--- config.mk ---
export PLATFORM = asap7
export DESIGN_NAME = traffic_seq_ctrl_flat
export DESIGN_NICKNAME = d
export VERILOG_FILES = /design/src/rtl/traffic_seq_ctrl_if.sv /design/src/rtl/traffic_seq_ctrl.sv /design/src/flat_wrapper.sv
export SDC_FILE = /design/constraint.sdc
export NUM_CORES = 1
export LEC_CHECK = 0
export BUFFER_PORTS_ARGS = -buffer_cell BUFx4_ASAP7_75t_R
export CAP_MARGIN = 20
export CELL_PAD_IN_SITES_DETAIL_PLACEMENT = 1
export CELL_PAD_IN_SITES_GLOBAL_PLACEMENT = 1
export CORE_MARGIN = 1
export CORE_UTILIZATION = 42
export CORNER = BC
export DETAILED_ROUTE_END_ITERATION = 8
export GPL_TIMING_DRIVEN = 0
export HOLD_SLACK_MARGIN = 10.0
export PLACE_DENSITY_LB_ADDON = 0.1
export SETUP_SLACK_MARGIN = 40.0
export SLEW_MARGIN = 20
export SYNTH_ARGS = -nofsm -noshare
export SYNTH_HDL_FRONTEND = slang
export SYNTH_SLANG_ARGS = --single-unit
--- constraint.sdc ---
# times in ps, capacitances in fF
create_clock -name clk -period 240 [get_ports clk]
set_input_delay 24 -clock clk [delete_from_list [all_inputs] [get_ports clk]]
set_output_delay 24 -clock clk [all_outputs]
set_load 5 [all_outputs]
--- src/rtl/traffic_seq_ctrl_if.sv ---
`default_nettype none
// ============================================================================
//  Module   : traffic_seq_ctrl_if
//  Purpose  : Main-FIFO push path and per-destination pop lanes of the
//             traffic sequencer.
//  Revision : 1.0  initial release
// ============================================================================
interface traffic_seq_ctrl_if #(
   parameter int DATA_W = 6,
   parameter int N_DEST = 2
);
   logic [DATA_W-1:0] data_in;
   logic              push_data_in;
   logic              MAIN_FIFO_pause;
   logic [N_DEST-1:0] almost_empty;
   logic [N_DEST-1:0] pop_D;

   modport master (
      output data_in, push_data_in, pop_D,
      input  MAIN_FIFO_pause, almost_empty
   );

   modport slave (
      input  data_in, push_data_in, pop_D,
      output MAIN_FIFO_pause, almost_empty
   );
endinterface
`default_nettype wire

--- src/rtl/traffic_seq_ctrl.sv ---
`default_nettype none
// ============================================================================
//  Module   : traffic_seq_ctrl
//  Purpose  : Holds the device in reset, programs FIFO thresholds, then
//             streams a counter/LFSR pattern into the main FIFO.
//  Revision : 1.0  initial release
// ============================================================================
module traffic_seq_ctrl #(
   parameter int DATA_W    = 6,
   parameter int PTR_L     = 5,
   parameter int N_DEST    = 2,
   parameter int HOLD_CYC  = 10,
   parameter int RUN_LEN   = 50,
   parameter int DRAIN_LEN = 50,
   parameter int CNT_W     = 16
) (
   input  logic                clk,
   input  logic                reset,
   input  logic                start,
   input  logic                abort,
   input  logic                mode,
   input  logic [15:0]         seed,
   input  logic                pop_enable,
   input  logic [PTR_L-1:0]    cfg_M_full,
   input  logic [PTR_L-1:0]    cfg_M_empty,
   input  logic [PTR_L-1:0]    cfg_V_full,
   input  logic [PTR_L-1:0]    cfg_V_empty,
   input  logic [PTR_L-1:0]    cfg_D_full,
   input  logic [PTR_L-1:0]    cfg_D_empty,
   output logic                dut_reset_n,
   output logic [PTR_L-1:0]    umbral_M_full,
   output logic [PTR_L-1:0]    umbral_M_empty,
   output logic [PTR_L-1:0]    umbral_V_full,
   output logic [PTR_L-1:0]    umbral_V_empty,
   output logic [PTR_L-1:0]    umbral_D_full,
   output logic [PTR_L-1:0]    umbral_D_empty,
   output logic [CNT_W-1:0]    sent_count,
   output logic                busy,
   output logic                done,
   traffic_seq_ctrl_if.master  bus
);

   localparam int c_MAX_LEN = (HOLD_CYC > RUN_LEN) ?
                              ((HOLD_CYC > DRAIN_LEN) ? HOLD_CYC : DRAIN_LEN) :
                              ((RUN_LEN  > DRAIN_LEN) ? RUN_LEN  : DRAIN_LEN);
   localparam int c_CYC_W   = (c_MAX_LEN > 1) ? $clog2(c_MAX_LEN) : 1;

   localparam logic [c_CYC_W-1:0] c_HOLD_LAST  = c_CYC_W'(HOLD_CYC - 1);
   localparam logic [c_CYC_W-1:0] c_RUN_LAST   = c_CYC_W'(RUN_LEN - 1);
   localparam logic [c_CYC_W-1:0] c_DRAIN_LAST = c_CYC_W'(DRAIN_LEN - 1);
   localparam logic [15:0]        c_LFSR_INIT  = 16'hACE1;
   localparam logic [15:0]        c_LFSR_MASK  = 16'hB400;

   typedef enum logic [2:0] {
      S_IDLE   = 3'd0,
      S_HOLD   = 3'd1,
      S_CONFIG = 3'd2,
      S_RUN    = 3'd3,
      S_DRAIN  = 3'd4,
      S_DONE   = 3'd5
   } state_t;

   state_t             r_state,  w_state;
   logic [c_CYC_W-1:0] r_cyc,    w_cyc;
   logic               r_mode,   w_mode;
   logic [DATA_W-1:0]  r_cnt,    w_cnt;
   logic [15:0]        r_lfsr,   w_lfsr;
   logic               r_dut_reset_n, w_dut_reset_n;
   logic [DATA_W-1:0]  r_data,   w_data;
   logic               r_push,   w_push;
   logic [CNT_W-1:0]   r_sent,   w_sent;
   logic               r_busy,   w_busy;
   logic               r_done,   w_done;
   logic [PTR_L-1:0]   r_mf, r_me, r_vf, r_ve, r_df, r_de;
   logic [PTR_L-1:0]   w_mf, w_me, w_vf, w_ve, w_df, w_de;

   logic               w_start_seq;
   logic [DATA_W-1:0]  w_pattern;
   logic [15:0]        w_lfsr_step;
   logic [15:0]        w_lfsr_seed;

   assign w_pattern   = r_mode ? r_lfsr[DATA_W-1:0] : r_cnt;
   assign w_lfsr_step = {1'b0, r_lfsr[15:1]} ^ (r_lfsr[0] ? c_LFSR_MASK : 16'h0000);
   // A zero seed would lock the LFSR, so it falls back to the reset value.
   assign w_lfsr_seed = (seed == 16'h0000) ? c_LFSR_INIT : seed;

   always_comb begin
      w_state       = r_state;
      w_cyc         = r_cyc;
      w_mode        = r_mode;
      w_cnt         = r_cnt;
      w_lfsr        = r_lfsr;
      w_dut_reset_n = r_dut_reset_n;
      w_data        = '0;
      w_push        = 1'b0;
      w_sent        = r_sent;
      w_mf          = r_mf;
      w_me          = r_me;
      w_vf          = r_vf;
      w_ve          = r_ve;
      w_df          = r_df;
      w_de          = r_de;
      w_start_seq   = 1'b0;

      if (abort) begin
         w_state       = S_IDLE;
         w_dut_reset_n = 1'b0;
      end else begin
         case (r_state)
            S_IDLE: begin
               w_dut_reset_n = 1'b0;
               w_start_seq   = start;
            end
            S_HOLD: begin
               if (r_cyc == c_HOLD_LAST) begin
                  w_state       = S_CONFIG;
                  w_cyc         = '0;
                  w_dut_reset_n = 1'b1;
               end else begin
                  w_cyc = r_cyc + 1'b1;
               end
            end
            S_CONFIG: begin
               w_mf    = cfg_M_full;
               w_me    = cfg_M_empty;
               w_vf    = cfg_V_full;
               w_ve    = cfg_V_empty;
               w_df    = cfg_D_full;
               w_de    = cfg_D_empty;
               w_state = S_RUN;
               w_cyc   = '0;
            end
            S_RUN: begin
               if (!bus.MAIN_FIFO_pause) begin
                  w_push = 1'b1;
                  w_data = w_pattern;
                  w_cnt  = r_cnt + 1'b1;
                  w_lfsr = w_lfsr_step;
                  if (r_sent != {CNT_W{1'b1}}) begin
                     w_sent = r_sent + 1'b1;
                  end
               end
               if (r_cyc == c_RUN_LAST) begin
                  w_state = S_DRAIN;
                  w_cyc   = '0;
               end else begin
                  w_cyc = r_cyc + 1'b1;
               end
            end
            S_DRAIN: begin
               if (r_cyc == c_DRAIN_LAST) begin
                  w_state = S_DONE;
                  w_cyc   = '0;
               end else begin
                  w_cyc = r_cyc + 1'b1;
               end
            end
            S_DONE: begin
               w_start_seq = start;
            end
            default: begin
               w_state       = S_IDLE;
               w_dut_reset_n = 1'b0;
            end
         endcase
      end

      if (w_start_seq) begin
         w_state       = S_HOLD;
         w_cyc         = '0;
         w_sent        = '0;
         w_cnt         = seed[DATA_W-1:0];
         w_lfsr        = w_lfsr_seed;
         w_mode        = mode;
         w_dut_reset_n = 1'b0;
      end

      w_busy = (w_state != S_IDLE) && (w_state != S_DONE);
      w_done = (w_state == S_DONE);
   end

   always_ff @(posedge clk) begin
      if (reset) begin
         r_state       <= S_IDLE;
         r_cyc         <= '0;
         r_mode        <= 1'b0;
         r_cnt         <= '0;
         r_lfsr        <= c_LFSR_INIT;
         r_dut_reset_n <= 1'b0;
         r_data        <= '0;
         r_push        <= 1'b0;
         r_sent        <= '0;
         r_busy        <= 1'b0;
         r_done        <= 1'b0;
         r_mf          <= '0;
         r_me          <= '0;
         r_vf          <= '0;
         r_ve          <= '0;
         r_df          <= '0;
         r_de          <= '0;
      end else begin
         r_state       <= w_state;
         r_cyc         <= w_cyc;
         r_mode        <= w_mode;
         r_cnt         <= w_cnt;
         r_lfsr        <= w_lfsr;
         r_dut_reset_n <= w_dut_reset_n;
         r_data        <= w_data;
         r_push        <= w_push;
         r_sent        <= w_sent;
         r_busy        <= w_busy;
         r_done        <= w_done;
         r_mf          <= w_mf;
         r_me          <= w_me;
         r_vf          <= w_vf;
         r_ve          <= w_ve;
         r_df          <= w_df;
         r_de          <= w_de;
      end
   end

   // Pops follow the flags combinationally, gated only by registered state.
   assign bus.pop_D = (pop_enable && ((r_state == S_RUN) || (r_state == S_DRAIN))) ?
                      ~bus.almost_empty : '0;

   assign bus.data_in      = r_data;
   assign bus.push_data_in = r_push;
   assign dut_reset_n      = r_dut_reset_n;
   assign sent_count       = r_sent;
   assign busy             = r_busy;
   assign done             = r_done;
   assign umbral_M_full    = r_mf;
   assign umbral_M_empty   = r_me;
   assign umbral_V_full    = r_vf;
   assign umbral_V_empty   = r_ve;
   assign umbral_D_full    = r_df;
   assign umbral_D_empty   = r_de;

endmodule
`default_nettype wire

--- src/flat_wrapper.sv ---
// flat-port wrapper written by rule: the top's interface ports become plain ports
module traffic_seq_ctrl_flat 
#(
   parameter int DATA_W    = 6,
   parameter int PTR_L     = 5,
   parameter int N_DEST    = 2,
   parameter int HOLD_CYC  = 10,
   parameter int RUN_LEN   = 50,
   parameter int DRAIN_LEN = 50,
   parameter int CNT_W     = 16
)
  (clk, reset, start, abort, mode, seed, pop_enable, cfg_M_full, cfg_M_empty, cfg_V_full, cfg_V_empty, cfg_D_full, cfg_D_empty, dut_reset_n, umbral_M_full, umbral_M_empty, umbral_V_full, umbral_V_empty, umbral_D_full, umbral_D_empty, sent_count, busy, done, bus_data_in, bus_push_data_in, bus_pop_D, bus_MAIN_FIFO_pause, bus_almost_empty);
  traffic_seq_ctrl_if #(.DATA_W(DATA_W), .N_DEST(N_DEST)) bus_i ();
  input  logic clk;
  input  logic reset;
  input  logic start;
  input  logic abort;
  input  logic mode;
  input  logic [15:0] seed;
  input  logic pop_enable;
  input  logic [PTR_L-1:0] cfg_M_full;
  input  logic [PTR_L-1:0] cfg_M_empty;
  input  logic [PTR_L-1:0] cfg_V_full;
  input  logic [PTR_L-1:0] cfg_V_empty;
  input  logic [PTR_L-1:0] cfg_D_full;
  input  logic [PTR_L-1:0] cfg_D_empty;
  output logic dut_reset_n;
  output logic [PTR_L-1:0] umbral_M_full;
  output logic [PTR_L-1:0] umbral_M_empty;
  output logic [PTR_L-1:0] umbral_V_full;
  output logic [PTR_L-1:0] umbral_V_empty;
  output logic [PTR_L-1:0] umbral_D_full;
  output logic [PTR_L-1:0] umbral_D_empty;
  output logic [CNT_W-1:0] sent_count;
  output logic busy;
  output logic done;
  output wire logic [$bits(bus_i.data_in)-1:0] bus_data_in;
  output wire logic [$bits(bus_i.push_data_in)-1:0] bus_push_data_in;
  output wire logic [$bits(bus_i.pop_D)-1:0] bus_pop_D;
  input wire logic [$bits(bus_i.MAIN_FIFO_pause)-1:0] bus_MAIN_FIFO_pause;
  input wire logic [$bits(bus_i.almost_empty)-1:0] bus_almost_empty;
  assign bus_data_in = bus_i.data_in;
  assign bus_push_data_in = bus_i.push_data_in;
  assign bus_pop_D = bus_i.pop_D;
  assign bus_i.MAIN_FIFO_pause = bus_MAIN_FIFO_pause;
  assign bus_i.almost_empty = bus_almost_empty;
  traffic_seq_ctrl #(.DATA_W(DATA_W), .PTR_L(PTR_L), .N_DEST(N_DEST), .HOLD_CYC(HOLD_CYC), .RUN_LEN(RUN_LEN), .DRAIN_LEN(DRAIN_LEN), .CNT_W(CNT_W)) u_core (.clk(clk), .reset(reset), .start(start), .abort(abort), .mode(mode), .seed(seed), .pop_enable(pop_enable), .cfg_M_full(cfg_M_full), .cfg_M_empty(cfg_M_empty), .cfg_V_full(cfg_V_full), .cfg_V_empty(cfg_V_empty), .cfg_D_full(cfg_D_full), .cfg_D_empty(cfg_D_empty), .dut_reset_n(dut_reset_n), .umbral_M_full(umbral_M_full), .umbral_M_empty(umbral_M_empty), .umbral_V_full(umbral_V_full), .umbral_V_empty(umbral_V_empty), .umbral_D_full(umbral_D_full), .umbral_D_empty(umbral_D_empty), .sent_count(sent_count), .busy(busy), .done(done), .bus(bus_i));
endmodule
## After elaboration in Yosys (flattened, before gate mapping)

Cells that the tools add are included.

- Muxes and demuxes: 26
- Reduce and logical (&&, ||, !) cells: 20
- Equality and inequality tests: 13
- Bitwise gates (word level): 6
- Add/sub/neg operators: 3

Operators by type and width:

| operator | number |
|---|---|
| 2-to-1 mux 16 bit | 6 |
| 2-to-1 mux 6 bit | 7 |
| case mux 6 bit (3 select lines) | 1 |
| adder 16 x 1 -> 16 bit, second input constant | 1 |
| zero test 16 bit | 1 |
| inequality test 16 bit, second input constant | 1 |
| bitwise XOR 15 x 16 -> 16 bit | 1 |
| 2-to-1 mux 3 bit | 5 |
| case mux 3 bit (5 select lines) | 1 |
| adder 6 x 1 -> 6 bit, second input constant | 2 |
| == test 3 bit, second input constant | 3 |
| OR reduction 4 bit | 2 |
| == test 3 x 2 -> 1 bit, second input constant | 2 |
| == test 6 x 4 -> 1 bit, second input constant | 1 |
| == test 6 bit, second input constant | 1 |
| inequality test 2 x 1 -> 1 bit, second input constant | 3 |
| AND reduction 2 bit | 3 |
| nonzero test 3 bit | 2 |
| OR reduction 2 bit | 3 |
| OR reduction 3 bit | 2 |
| 2-to-1 mux 1 bit | 4 |
| NOT 1 bit | 4 |
| AND reduction 4 bit | 1 |
| == test 3 x 1 -> 1 bit, second input constant | 1 |
| 9 further kinds | 10 |

- Output and inout port bits: 58
- Flip-flop bits (word level): 88
- Logic and storage cells: 85
- Input port bits: 55

## Logic depth before layout (Yosys ltp)

Gate-level depths: netlist of run 1.

- Depth after elaboration: 7
- Gate-level depth with buffers: 7
- Gate-level depth less buffers: 5

## Least setup slack after synthesis of run 1

Ideal clock, no wire load.

- Kind: flip-flop to flip-flop
- Start point: reg u_core.r_sent[1], in the netlist u_core.sent_count[1]
- End point: reg u_core.r_sent[0], in the netlist u_core.sent_count[0]
- Setup slack: 39.4 ps
- Period minus slack after synthesis: 200.6 ps
- Buffers on the path: 0
- Library setup time: 15.0 ps
- Data arrival time: 185.6 ps
- Required time: 225.0 ps
- Stages on the path, launching flop included: 6
- Path through: DFFHQNx1 OR5x1 OR4x1 NAND2x1 XNOR2x2 AND2x2

- Word-level cells in the longest chain between the ends: 2

RTL lines:

| what | line | RTL |
|---|---|---|
| start: declaration | traffic_seq_ctrl.sv:71 | `logic [CNT_W-1:0] r_sent, w_sent;` |
| start signal: assignment | traffic_seq_ctrl.sv:210 | `r_sent <= w_sent;` |
| inequality test 16 bit | traffic_seq_ctrl.sv:139 | `if (r_sent != {CNT_W{1'b1}}) begin` |
| AND reduction 4 bit (no line) | - |  |

No other way between the ends.
A chain may end at the register's enable or synchronous reset.

## Worst setup path after layout of run 1

- Start point: reg u_core.r_state[0]
- End point: reg u_core.r_sent[10], in the netlist u_core.sent_count[10]

- Word-level cells in the longest chain between the ends: 5

RTL lines:

| what | line | RTL |
|---|---|---|
| start: declaration | traffic_seq_ctrl.sv:63 | `state_t r_state, w_state;` |
| start signal: assignment | traffic_seq_ctrl.sv:202 | `r_state <= w_state;` |
| == test 3 bit or zero test 3 bit (tied branches) | traffic_seq_ctrl.sv:109 | `case (r_state)` |
| OR reduction 2 bit (no line) | - |  |
| 2-to-1 mux 1 bit | traffic_seq_ctrl.sv:109 |  |
| 2-to-1 mux 1 bit | traffic_seq_ctrl.sv:105 | `if (abort) begin` |
| OR reduction 2 bit (no line) | - |  |

Parallel ways exist; a longest one is shown, timed or not.

==> metrics.yaml, run 1 <==
grt_usage_pct: 9.45
synthCells: 484
stdcell_area_um2: 86.8
io_buffer_count: 111
cts_buffers: 9
grt_max_degree: 14
outcome: "completed"
ys_seq_area_share_pct: 41.6
crit_type: "flop to flop"
worstPathMaxFanout: 6
hold_class: "input port to flop"
crit_family: "simple AND/OR/NAND/NOR gates"
rows: 44
synth_compound_area_share_pct: 24.2
clk_latency_ps: 48
cp_slowest_cell: "DFFHQNx1"
clock_sinks: 88
die_h_um: 14.1
start_util_pct: 43.1
seq_area_um2: 25.7
tns_ps: 0
hold_depth: 3
grt_first_pass_wirelength_um: 2400
syn_area_um2: 61.6
setup_viol: 0
wirelength_um: 1590
synth_comb_area_leader: "compound AO/OA/AOI/OAI gates"
n_fill_cell: 1087
clockBufferDepth: 2
power_frac_seq_pct: 49.9
ys.warnings.count: 1
min_period_over_period_pct: 84.8
ys_seq_elements: 88
skew_ps: 3.08
peakVddDrop_mv: 3.63
max_stage_delay_ps: 40
cts.htree.levels: 3
vias: 5207
cts_tree: "done"
post-route-min-period_ps: 204
maxSlewViolCount: 0
cts.clk_slew.worst_paths_ps: 20
cp_data_arrival_time_ps: 244
synthAdderAreaFrac_pct: 0
hold_viol_final: 0
total_power_w: 0.00114
worstRegToRegCells: 7
p_leak_nw: 62.5
intPower_w: 0.000887
synth-xor-area-share_pct: 3.38
drive_above_1_share_pct: 52.8
dieWidth_um: 14.1
synth-simple-area-share_pct: 21.5
critical_path_required_ps: 281
multi_input_area_um2: 31.0
viasPerCell: 6.53
synth_nets: 539
syn_avg_cell_area_um2: 0.127
cp-start-kind: "flop"
dieArea_um2: 199
power_switching_w: 0.000254
fmax_mhz: 4910
cap_violations: 0
p_comb_share_pct: 12.8
routabilityCongestion: 0.563
synth.distinct_cells: 34
syn2layout_area_growth_pct: 40.8
netSwitchingFraction_pct: 22.3
critPathCaptureType: "flop"
cp.buffers_inverters: 2
drc: 0
dp_hpwl_um: 1080
root_buffer: "BUFx4"
final_nets: 760
worstMarginPinSlew_ps: 54.3
ant_nets: 0
dr.first_iter.drc_count: 88
cp_cell_sequence: "BUFx6f -> OR3x2 -> OR3x2 -> BUFx6f -> OR4x1 -> NAND2x1 -> AND3x1"
power_density_nw_per_um2: 13200
core_um2: 143
wl_per_cell_um: 2.00
drtPass1Iterations: 3
worst-path-stages: 7
p_clk_share_pct: 37.3
globalRouteOverflowTotal: 0
hold_slack_ps: 12.4
grt_pass1_vias: 4984
place_area_um2: 75.6
n_antenna_cell: 0
rsz0062_at_grt: "true"
timing.slew.headroom_pct: 83.0
io_pins: 113
## what timing repair did
item	CTS	global route
hold buffers	47	28
setup endpoints to repair	29	44
gates resized for setup	19	11
pin swaps	9	15
gates cloned	0	0
endpoints found under the hold margin	47	28
setup buffers	14	10
## power by group through the flow
stage	Clock, W	Sequential [W]	Combinational, W
floorplan	0	0.000590	0.0000648
global placement	0	0.000591	0.000107
detailed placement	0	0.000591	0.000108
CTS	0.000429	0.000570	0.000131
global route	0.000445	0.000570	0.000152
finish	0.000426	0.000570	0.000146
## layout make-up
type	count	share of cell area (%)
multi-input combinational	289	35.7
sequential	88	29.6
timing repair buffer	210	22.3
inverter	78	4.02
tap	88	2.96
buffer	29	2.89
clock buffer	15	2.54
## routing by layer
metal | routed length [um] | vias up | share of wire [%] | global-route usage [%]
M4 | 125 | 66 | 7.9 | 2.49
M3 | 782 | 269 | 49 | 19.1
M5 | 57 | 0 | 3.6 | 3.38
M2 | 625 | 2770 | 39 | 21.0
M7 | 0 | - | 0 | 0
M6 | 0 | 0 | 0 | 0
M1 | - | 2102 | - | -
## placed cells by master (no fill, tap or decap), types with 13 or more instances in the layout
master / synthesis / layout
AO21x1: 44 / 44
BUFx4: 0 / 119
INVx1: 78 / 74
OR3x1: 18 / 17
NOR2x1: 13 / 13
BUFx2: 26 / 97
AND2x2: 22 / 20
OA211x2: 42 / 42
BUFx3: 1 / 21
NAND2x1: 31 / 26
DFFHQNx1: 88 / 85
OA21x2: 14 / 14
AND3x1: 16 / 16
## metrics by stage
stage	cells	utilization [%]	setup slack, ps
after floorplan	484	-	40.1
after global placement	683	52.8	22.7
after detailed placement	683	52.8	22.8
after CTS	759	58.3	33.5
after global routing	797	60.7	30.1
final	797	60.7	36.4
## final timing paths
| check | startpoint | end | slack, ps |
|---|---|---|---|
| worst max register to register | u_core.r_state[0] | u_core.sent_count[10] | 36 |
| worst min-delay path | cfg_D_empty[2] | u_core.umbral_D_empty[2] | 12 |
| worst max-delay path | u_core.r_state[0] | u_core.sent_count[10] | 36 |
| worst min register to register | u_core.sent_count[15] | u_core.sent_count[14] | 39 |
## Yosys cell counts
library cell	count	area (um^2)
AND2x2	22	1.92
AND3x1	16	1.40
AND4x1	8	0.816
AND5x1	2	0.233
AO21x1	44	3.85
AO221x1	3	0.437
AO222x2	3	0.525
AO22x1	3	0.394
AO32x1	5	0.583
AOI21x1	9	1.05
AOI221x1	1	0.204
AOI22x1	2	0.292
BUFx2	26	1.90
BUFx3	1	0.0875
BUFx6f	2	0.292
DFFHQNx1	88	25.7
INVx1	78	3.41
NAND2x1	31	2.71
NAND3x1	2	0.321
NOR2x1	13	1.14
NOR3x1	5	0.802
OA211x2	42	4.90
OA21x2	14	1.43
OA222x2	1	0.175
OAI21x1	7	0.816
OAI22x1	2	0.292
OR2x2	7	0.612
OR3x1	18	1.57
OR3x2	1	0.102
OR4x1	8	0.816
OR4x2	1	0.117
OR5x1	6	0.700
XNOR2x2	11	1.76
XOR2x2	2	0.321
## registers in the layout (all words and copies together), names as in the netlist
name	flops
u_core.umbral_D_full	5
u_core.r_cnt	6
u_core.done	1
u_core.umbral_V_empty	5
u_core.busy	1
u_core.umbral_M_full	5
u_core.dut_reset_n	1
u_core.umbral_V_full	5
u_core.sent_count	16
u_core.umbral_D_empty	5
u_core.bus.data_in	6
u_core.umbral_M_empty	5
u_core.r_state	3
u_core.r_lfsr	16
u_core.r_mode	1
u_core.r_cyc	6
u_core.bus.push_data_in	1
## kinds of logic after synthesis
group	Yosys count
flops	88
buf+inv	107
compound gates	136
xor+xnor	13
simple gates	140
## worst register-to-register path, stage delays in order, from the launching register on
cell and delay, ps:
DFFHQNx1 40, BUFx6f 18, OR3x2 31, OR3x2 33, BUFx6f 18, OR4x1 29
NAND2x1 9, AND3x1 18
(Power assumes the default switching activity.)
==> inputs of run 2 (changes only) <==
clock period = 200 ps   (was 240 ps; I/O delays follow)
==> run 2 against run 1 <==
  * The flow now finishes with violations (setup timing)
  * Sequential share of layout area down 2.0 points
  * Sequential power up 20%
  * Combinational power up 29%
  * Die area unchanged
  * Register-to-register slack worse by 40 ps
  * Maximum frequency up 0.14%
  * Cell count up 5.5%
  * Hold slack better by 0.51 ps
  * Setup slack worse by 40 ps
  * Global-route usage up 1.0 points
  * Total power up 16%
  * Highest routed layer unchanged
==> metrics.yaml, run 2 (same netlist as run 1, synthesis figures left out) <==
cp-start-kind: "flop"
final_core_util_pct: 65.2
dr.first_iter.drc_count: 62
power_density_nw_per_um2: 14200
ant_nets: 0
clock_sinks: 88
setup_viol: 4
cts.htree.levels: 3
critical_path_required_ps: 247
clockBufferDepth: 2
final_nets: 804
hold_depth: 5
drc: 0
max_stage_delay_ps: 40
rows: 44
hold_viol_final: 0
critPathCaptureType: "flop"
crit_type: "flop to flop"
timing.slew.headroom_pct: 82.2
dieArea_um2: 199
io_buffer_count: 111
routabilityCongestion: 0.542
final_cell_mix: "110 x BUFx4, 95 x BUFx2, 80 x DFFHQNx1"
fin_ws_ps: -3.33
maxSlewViolCount: 0
grt_usage_pct: 10.5
root_buffer: "BUFx4"
grt_pass1_vias: 5482
hold_class: "input port to flop"
fmax_mhz: 4920
grt_first_pass_wirelength_um: 2670
wirelength_um: 1770
crit_family: "simple AND/OR/NAND/NOR gates"
wl_m2_um: 679
worstMarginPinSlew_ps: 57.0
cp.buffers_inverters: 3
start_util_pct: 43.1
skew_ps: 2.77
post-route-min-period_ps: 203
globalRouteOverflowTotal: 0
cp_cell_sequence: "BUFx6f -> OR3x2 -> OR3x2 -> BUFx6f -> BUFx6f -> AND3x1 -> AO21x1 -> OR4x1"
viasPerCell: 6.61
clk_latency_ps: 49
drtPass1Iterations: 4
dieWidth_um: 14.1
wl_m3_um: 891
worstRegToRegCells: 8
vias: 5555
p_leak_nw: 73.0
dp_hpwl_um: 1100
peakVddDrop_mv: 4.95
total_power_w: 0.00132
timing.critical_path.mode_cell: "BUFx6f"
drive_above_1_share_pct: 57.8
cts.clk_slew.worst_paths_ps: 20
wl_per_cell_um: 2.11
min_period_over_period_pct: 102
worstPathMaxFanout: 8
rsz0062_at_grt: "true"
cap_violations: 0
failed_checks: "setup timing"
n_antenna_cell: 0
cp_data_arrival_time_ps: 250
grt_max_degree: 14
syn2layout_area_growth_pct: 51.3
tns_ps: -8.74
worst-path-stages: 8
cp_slowest_cell: "DFFHQNx1"
outcome: "complete, but fails checks"
cts_buffers: 9
core_um2: 143
final_common_cell: "BUFx4"
cts_tree: "done"
die_h_um: 14.1
io_pins: 113
dr_wl_m4_um: 141
## run 2: metal layers
metal / up-vias / part of all wire, % / global-route usage, %
M4: 61 / 8.0 / 2.43
M1: 2190 / - / -
M7: - / 0 / 0
M3: 314 / 50 / 22.2
M5: 0 / 3.3 / 3.44
M6: 0 / 0 / 0
M2: 2990 / 38 / 22.7
## run 2: worst min-delay path: stages
cell and delay [ps]:
BUFx2 10, BUFx4 18, AOI22x1 7, OA21x2 13, NOR2x1 6
## run 2: cell type report
class,count,area [um^2]
Inverter,78,3.66
Fill cell,1111,49.8
Tap cell,88,2.57
Buffer,29,3.13
Multi-Input combinational cell,289,32.1
Sequential cell,88,25.8
Clock inverter,1,0.0729
Clock buffer,14,1.81
Timing Repair Buffer,254,24.2
## run 2: repair_timing
action | in CTS | in global routing
hold buffers | 82 | 0
cloned | 2 | 1
endpoints found under the setup margin | 90 | 96
hold endpoints to repair | 52 | 0
gates resized for setup | 51 | 45
setup buffers | 36 | 22
pin swaps | 29 | 22
## run 2: power breakdown
group	switching (W)	internal [W]	total [W]
Combinational	0.0000756	0.000112	0.000188
Sequential	0.0000101	0.000674	0.000684
Clock	0.000223	0.000229	0.000452
Total	0.000309	0.00102	0.00132
## run 2: through the flow
stage	setup slack, ps	instances	hold slack [ps]	area (um^2)
final	-3.33	841	12.9	93.3
after global routing	-9.08	841	11.5	93.3
after CTS	-2.89	818	10.9	89.8
after detailed placement	-17.5	683	39.9	76.4
after global placement	-16.0	683	38.8	76.4
after floorplan	0.307	484	25.2	62.5
## run 2: worst paths after layout
| kind | startpoint | to | slack, ps |
|---|---|---|---|
| setup / recovery | u_core.r_state[0] | u_core.r_lfsr[5] | -3 |
| hold / removal | seed[12] | u_core.r_lfsr[12] | 13 |
| setup reg to reg | u_core.r_state[0] | u_core.r_lfsr[5] | -3 |
| hold reg to reg | u_core.sent_count[15] | u_core.sent_count[14] | 37 |
==> inputs of run 3 (changes only) <==
CTS_BUF_LIST = BUFx8_ASAP7_75t_R BUFx16f_ASAP7_75t_R   (was default)
GPL_TIMING_DRIVEN = default   (was 0)
==> run 3 against run 2 <==
  * The run now ends clean
  * Hold slack worse by 2.4 ps
  * Register-to-register slack better by 5 ps
  * Critical path type unchanged
  * Clock-buffer cell count down 3
  * Non-clock buffer count down 48
==> metrics.yaml, run 3 (same netlist as run 1, synthesis figures left out) <==
grt_first_pass_wirelength_um: 2560
worstPathMaxFanout: 4
io_buffer_count: 112
power_density_nw_per_um2: 15500
finalNonFillerCells: 794
min_period_over_period_pct: 99.0
timing.critical_path.mode_cell: "BUFx6f"
worstMarginPinSlew_ps: 82.8
peakVddDrop_mv: 6.04
cts_tree: "done"
rows: 44
worstRegToRegCells: 8
io_pins: 113
vias: 5424
clk_latency_ps: 42
crit_type: "flop to flop"
skew_ps: 2.72
cts.htree.levels: 3
viasPerCell: 6.83
hold_path.startpoint: "seed[9]"
drc: 0
r2r_slack_ps: 2
clock_sinks: 88
p_leak_nw: 69.3
grt_usage_pct: 9.99
grt_pass1_vias: 5277
wirelength_um: 1710
die_h_um: 14.1
hold_viol_final: 0
final_cell_mix: "110 x BUFx4, 84 x DFFHQNx1, 74 x INVx1"
hold_depth: 4
m3_usage_pct: 21.3
n_fill_cell: 1080
drtPass1Iterations: 3
holdPathEnd: "u_core.r_lfsr[9]"
dr.first_iter.drc_count: 76
globalRouteOverflowTotal: 0
wl_per_cell_um: 2.15
r2r_start: "u_core.r_state[0]"
final_nets: 756
top_usage_layer: "M2"
cp-start-kind: "flop"
drive_above_1_share_pct: 53.8
timing.slew.headroom_pct: 74.1
fmax_mhz: 5050
post-route-min-period_ps: 198
routabilityCongestion: 0.546
cap_violations: 0
dieArea_um2: 199
rsz0062_at_grt: "true"
hold_class: "input port to flop"
crit_family: "buffers and inverters"
n_antenna_cell: 0
dp.cells: 693
max_stage_delay_ps: 42
core_um2: 143
syn2layout_area_growth_pct: 45.2
cp_data_arrival_time_ps: 232
m2_usage_pct: 21.4
final_common_cell: "BUFx4"
outcome: "completed"
hold_slack_ps: 10.5
critPathCaptureType: "flop"
dp_hpwl_um: 1070
maxSlewViolCount: 0
cp_slowest_cell: "DFFHQNx1"
cts.clk_slew.worst_paths_ps: 14
total_power_w: 0.00138
setup_viol: 0
ant_nets: 0
root_buffer: "BUFx8"
grt_max_degree: 41
grtUsagem4_pct: 2.57
dieWidth_um: 14.1
timing.rr.end: "u_core.r_lfsr[14]"
cp_cell_sequence: "BUFx6f -> BUFx3 -> XNOR2x2 -> NAND3x2 -> BUFx6f -> BUFx6f -> OA211x2 -> OA21x2"
cts_buffers: 9
clockBufferDepth: 2
start_util_pct: 43.1
cp.buffers_inverters: 4
critical_path_required_ps: 234
## run 3: changes by cell type in the layout (fill, tap and decap cells not counted), moves of 5 or more
cell	before	now
BUFx2	95	38
BUFx8	0	10
BUFx3	49	56
AND2x2	15	20
AND2x4	7	2
BUFx4f	7	2
INVx1	69	74
## run 3: worst register-to-register path, stage delays in order (launching register included)
cell	delay [ps]
DFFHQNx1	42
BUFx6f	17
BUFx3	15
XNOR2x2	30
NAND3x2	20
BUFx6f	18
BUFx6f	13
OA211x2	20
OA21x2	15
## run 3: metal layers
metal	vias to the layer above	wire, um	part of all wire [%]
M1	2095	-	-
M2	2978	643	38
M3	290	873	51
M4	61	131	7.7
M5	0	59	3.5
M6	0	0	0
M7	-	0	0
## run 3: worst max-delay path by stage
stage / from / cells after the start / slack (ps) / end
floorplan: u_core.r_state[0] / 7 / 0.3 / u_core.sent_count[10]
global placement: u_core.r_state[0] / 6 / 7 / u_core.r_cyc[5]
detailed placement: u_core.r_state[0] / 6 / 3 / u_core.r_cyc[5]
CTS: u_core.r_state[0] / 7 / 3 / bus_pop_D[1]
global route: u_core.r_state[0] / 7 / -3 / bus_pop_D[0]
finish: u_core.r_state[0] / 8 / 2 / u_core.r_lfsr[14]
## run 3: per-stage QoR
| stage | setup slack (ps) | TNS, ps | util (%) | area [um^2] |
|---|---|---|---|---|
| 2_1_floorplan | 0.307 | 0 | - | 62.5 |
| 3_3_place_gp | 6.92 | 0 | 54.2 | 77.6 |
| 3_5_place_dp | 3.22 | 0 | 54.2 | 77.6 |
| 4_1_cts | 3.21 | 0 | 60.9 | 87.1 |
| 5_1_grt | -3.32 | -8.40 | 62.6 | 89.5 |
| 6_report | 1.98 | 0 | 62.6 | 89.5 |
## run 3: repair_timing
action                                  in CTS  in global routing
cloned                                       6                  3
pin swaps                                   26                 26
hold endpoints to repair                    35                  1
hold buffers                                35                  1
setup buffers                               27                 13
endpoints found under the setup margin      87                 89
resized for setup                           43                 25
## run 3: final cells by class
class | instances | area (um^2) | area share [%]
Clock buffer | 11 | 2.07 | 2.31
Inverter | 78 | 3.50 | 3.91
Clock inverter | 5 | 0.335 | 0.375
Timing Repair Buffer | 235 | 23.6 | 26.4
Tap cell | 88 | 2.57 | 2.87
Multi-Input combinational cell | 289 | 31.7 | 35.4
Sequential cell | 88 | 25.7 | 28.7
## run 3: report_power, final
| group | internal [W] | total (W) | leakage, nW | switching, W |
|---|---|---|---|---|
| clock | 0.000281 | 0.000526 | 2.06 | 0.000245 |
| sequential | 0.000678 | 0.000688 | 14.4 | 0.0000104 |
| combinational | 0.0000987 | 0.000169 | 52.8 | 0.0000699 |
| total | 0.00106 | 0.00138 | 69.3 | 0.000325 |
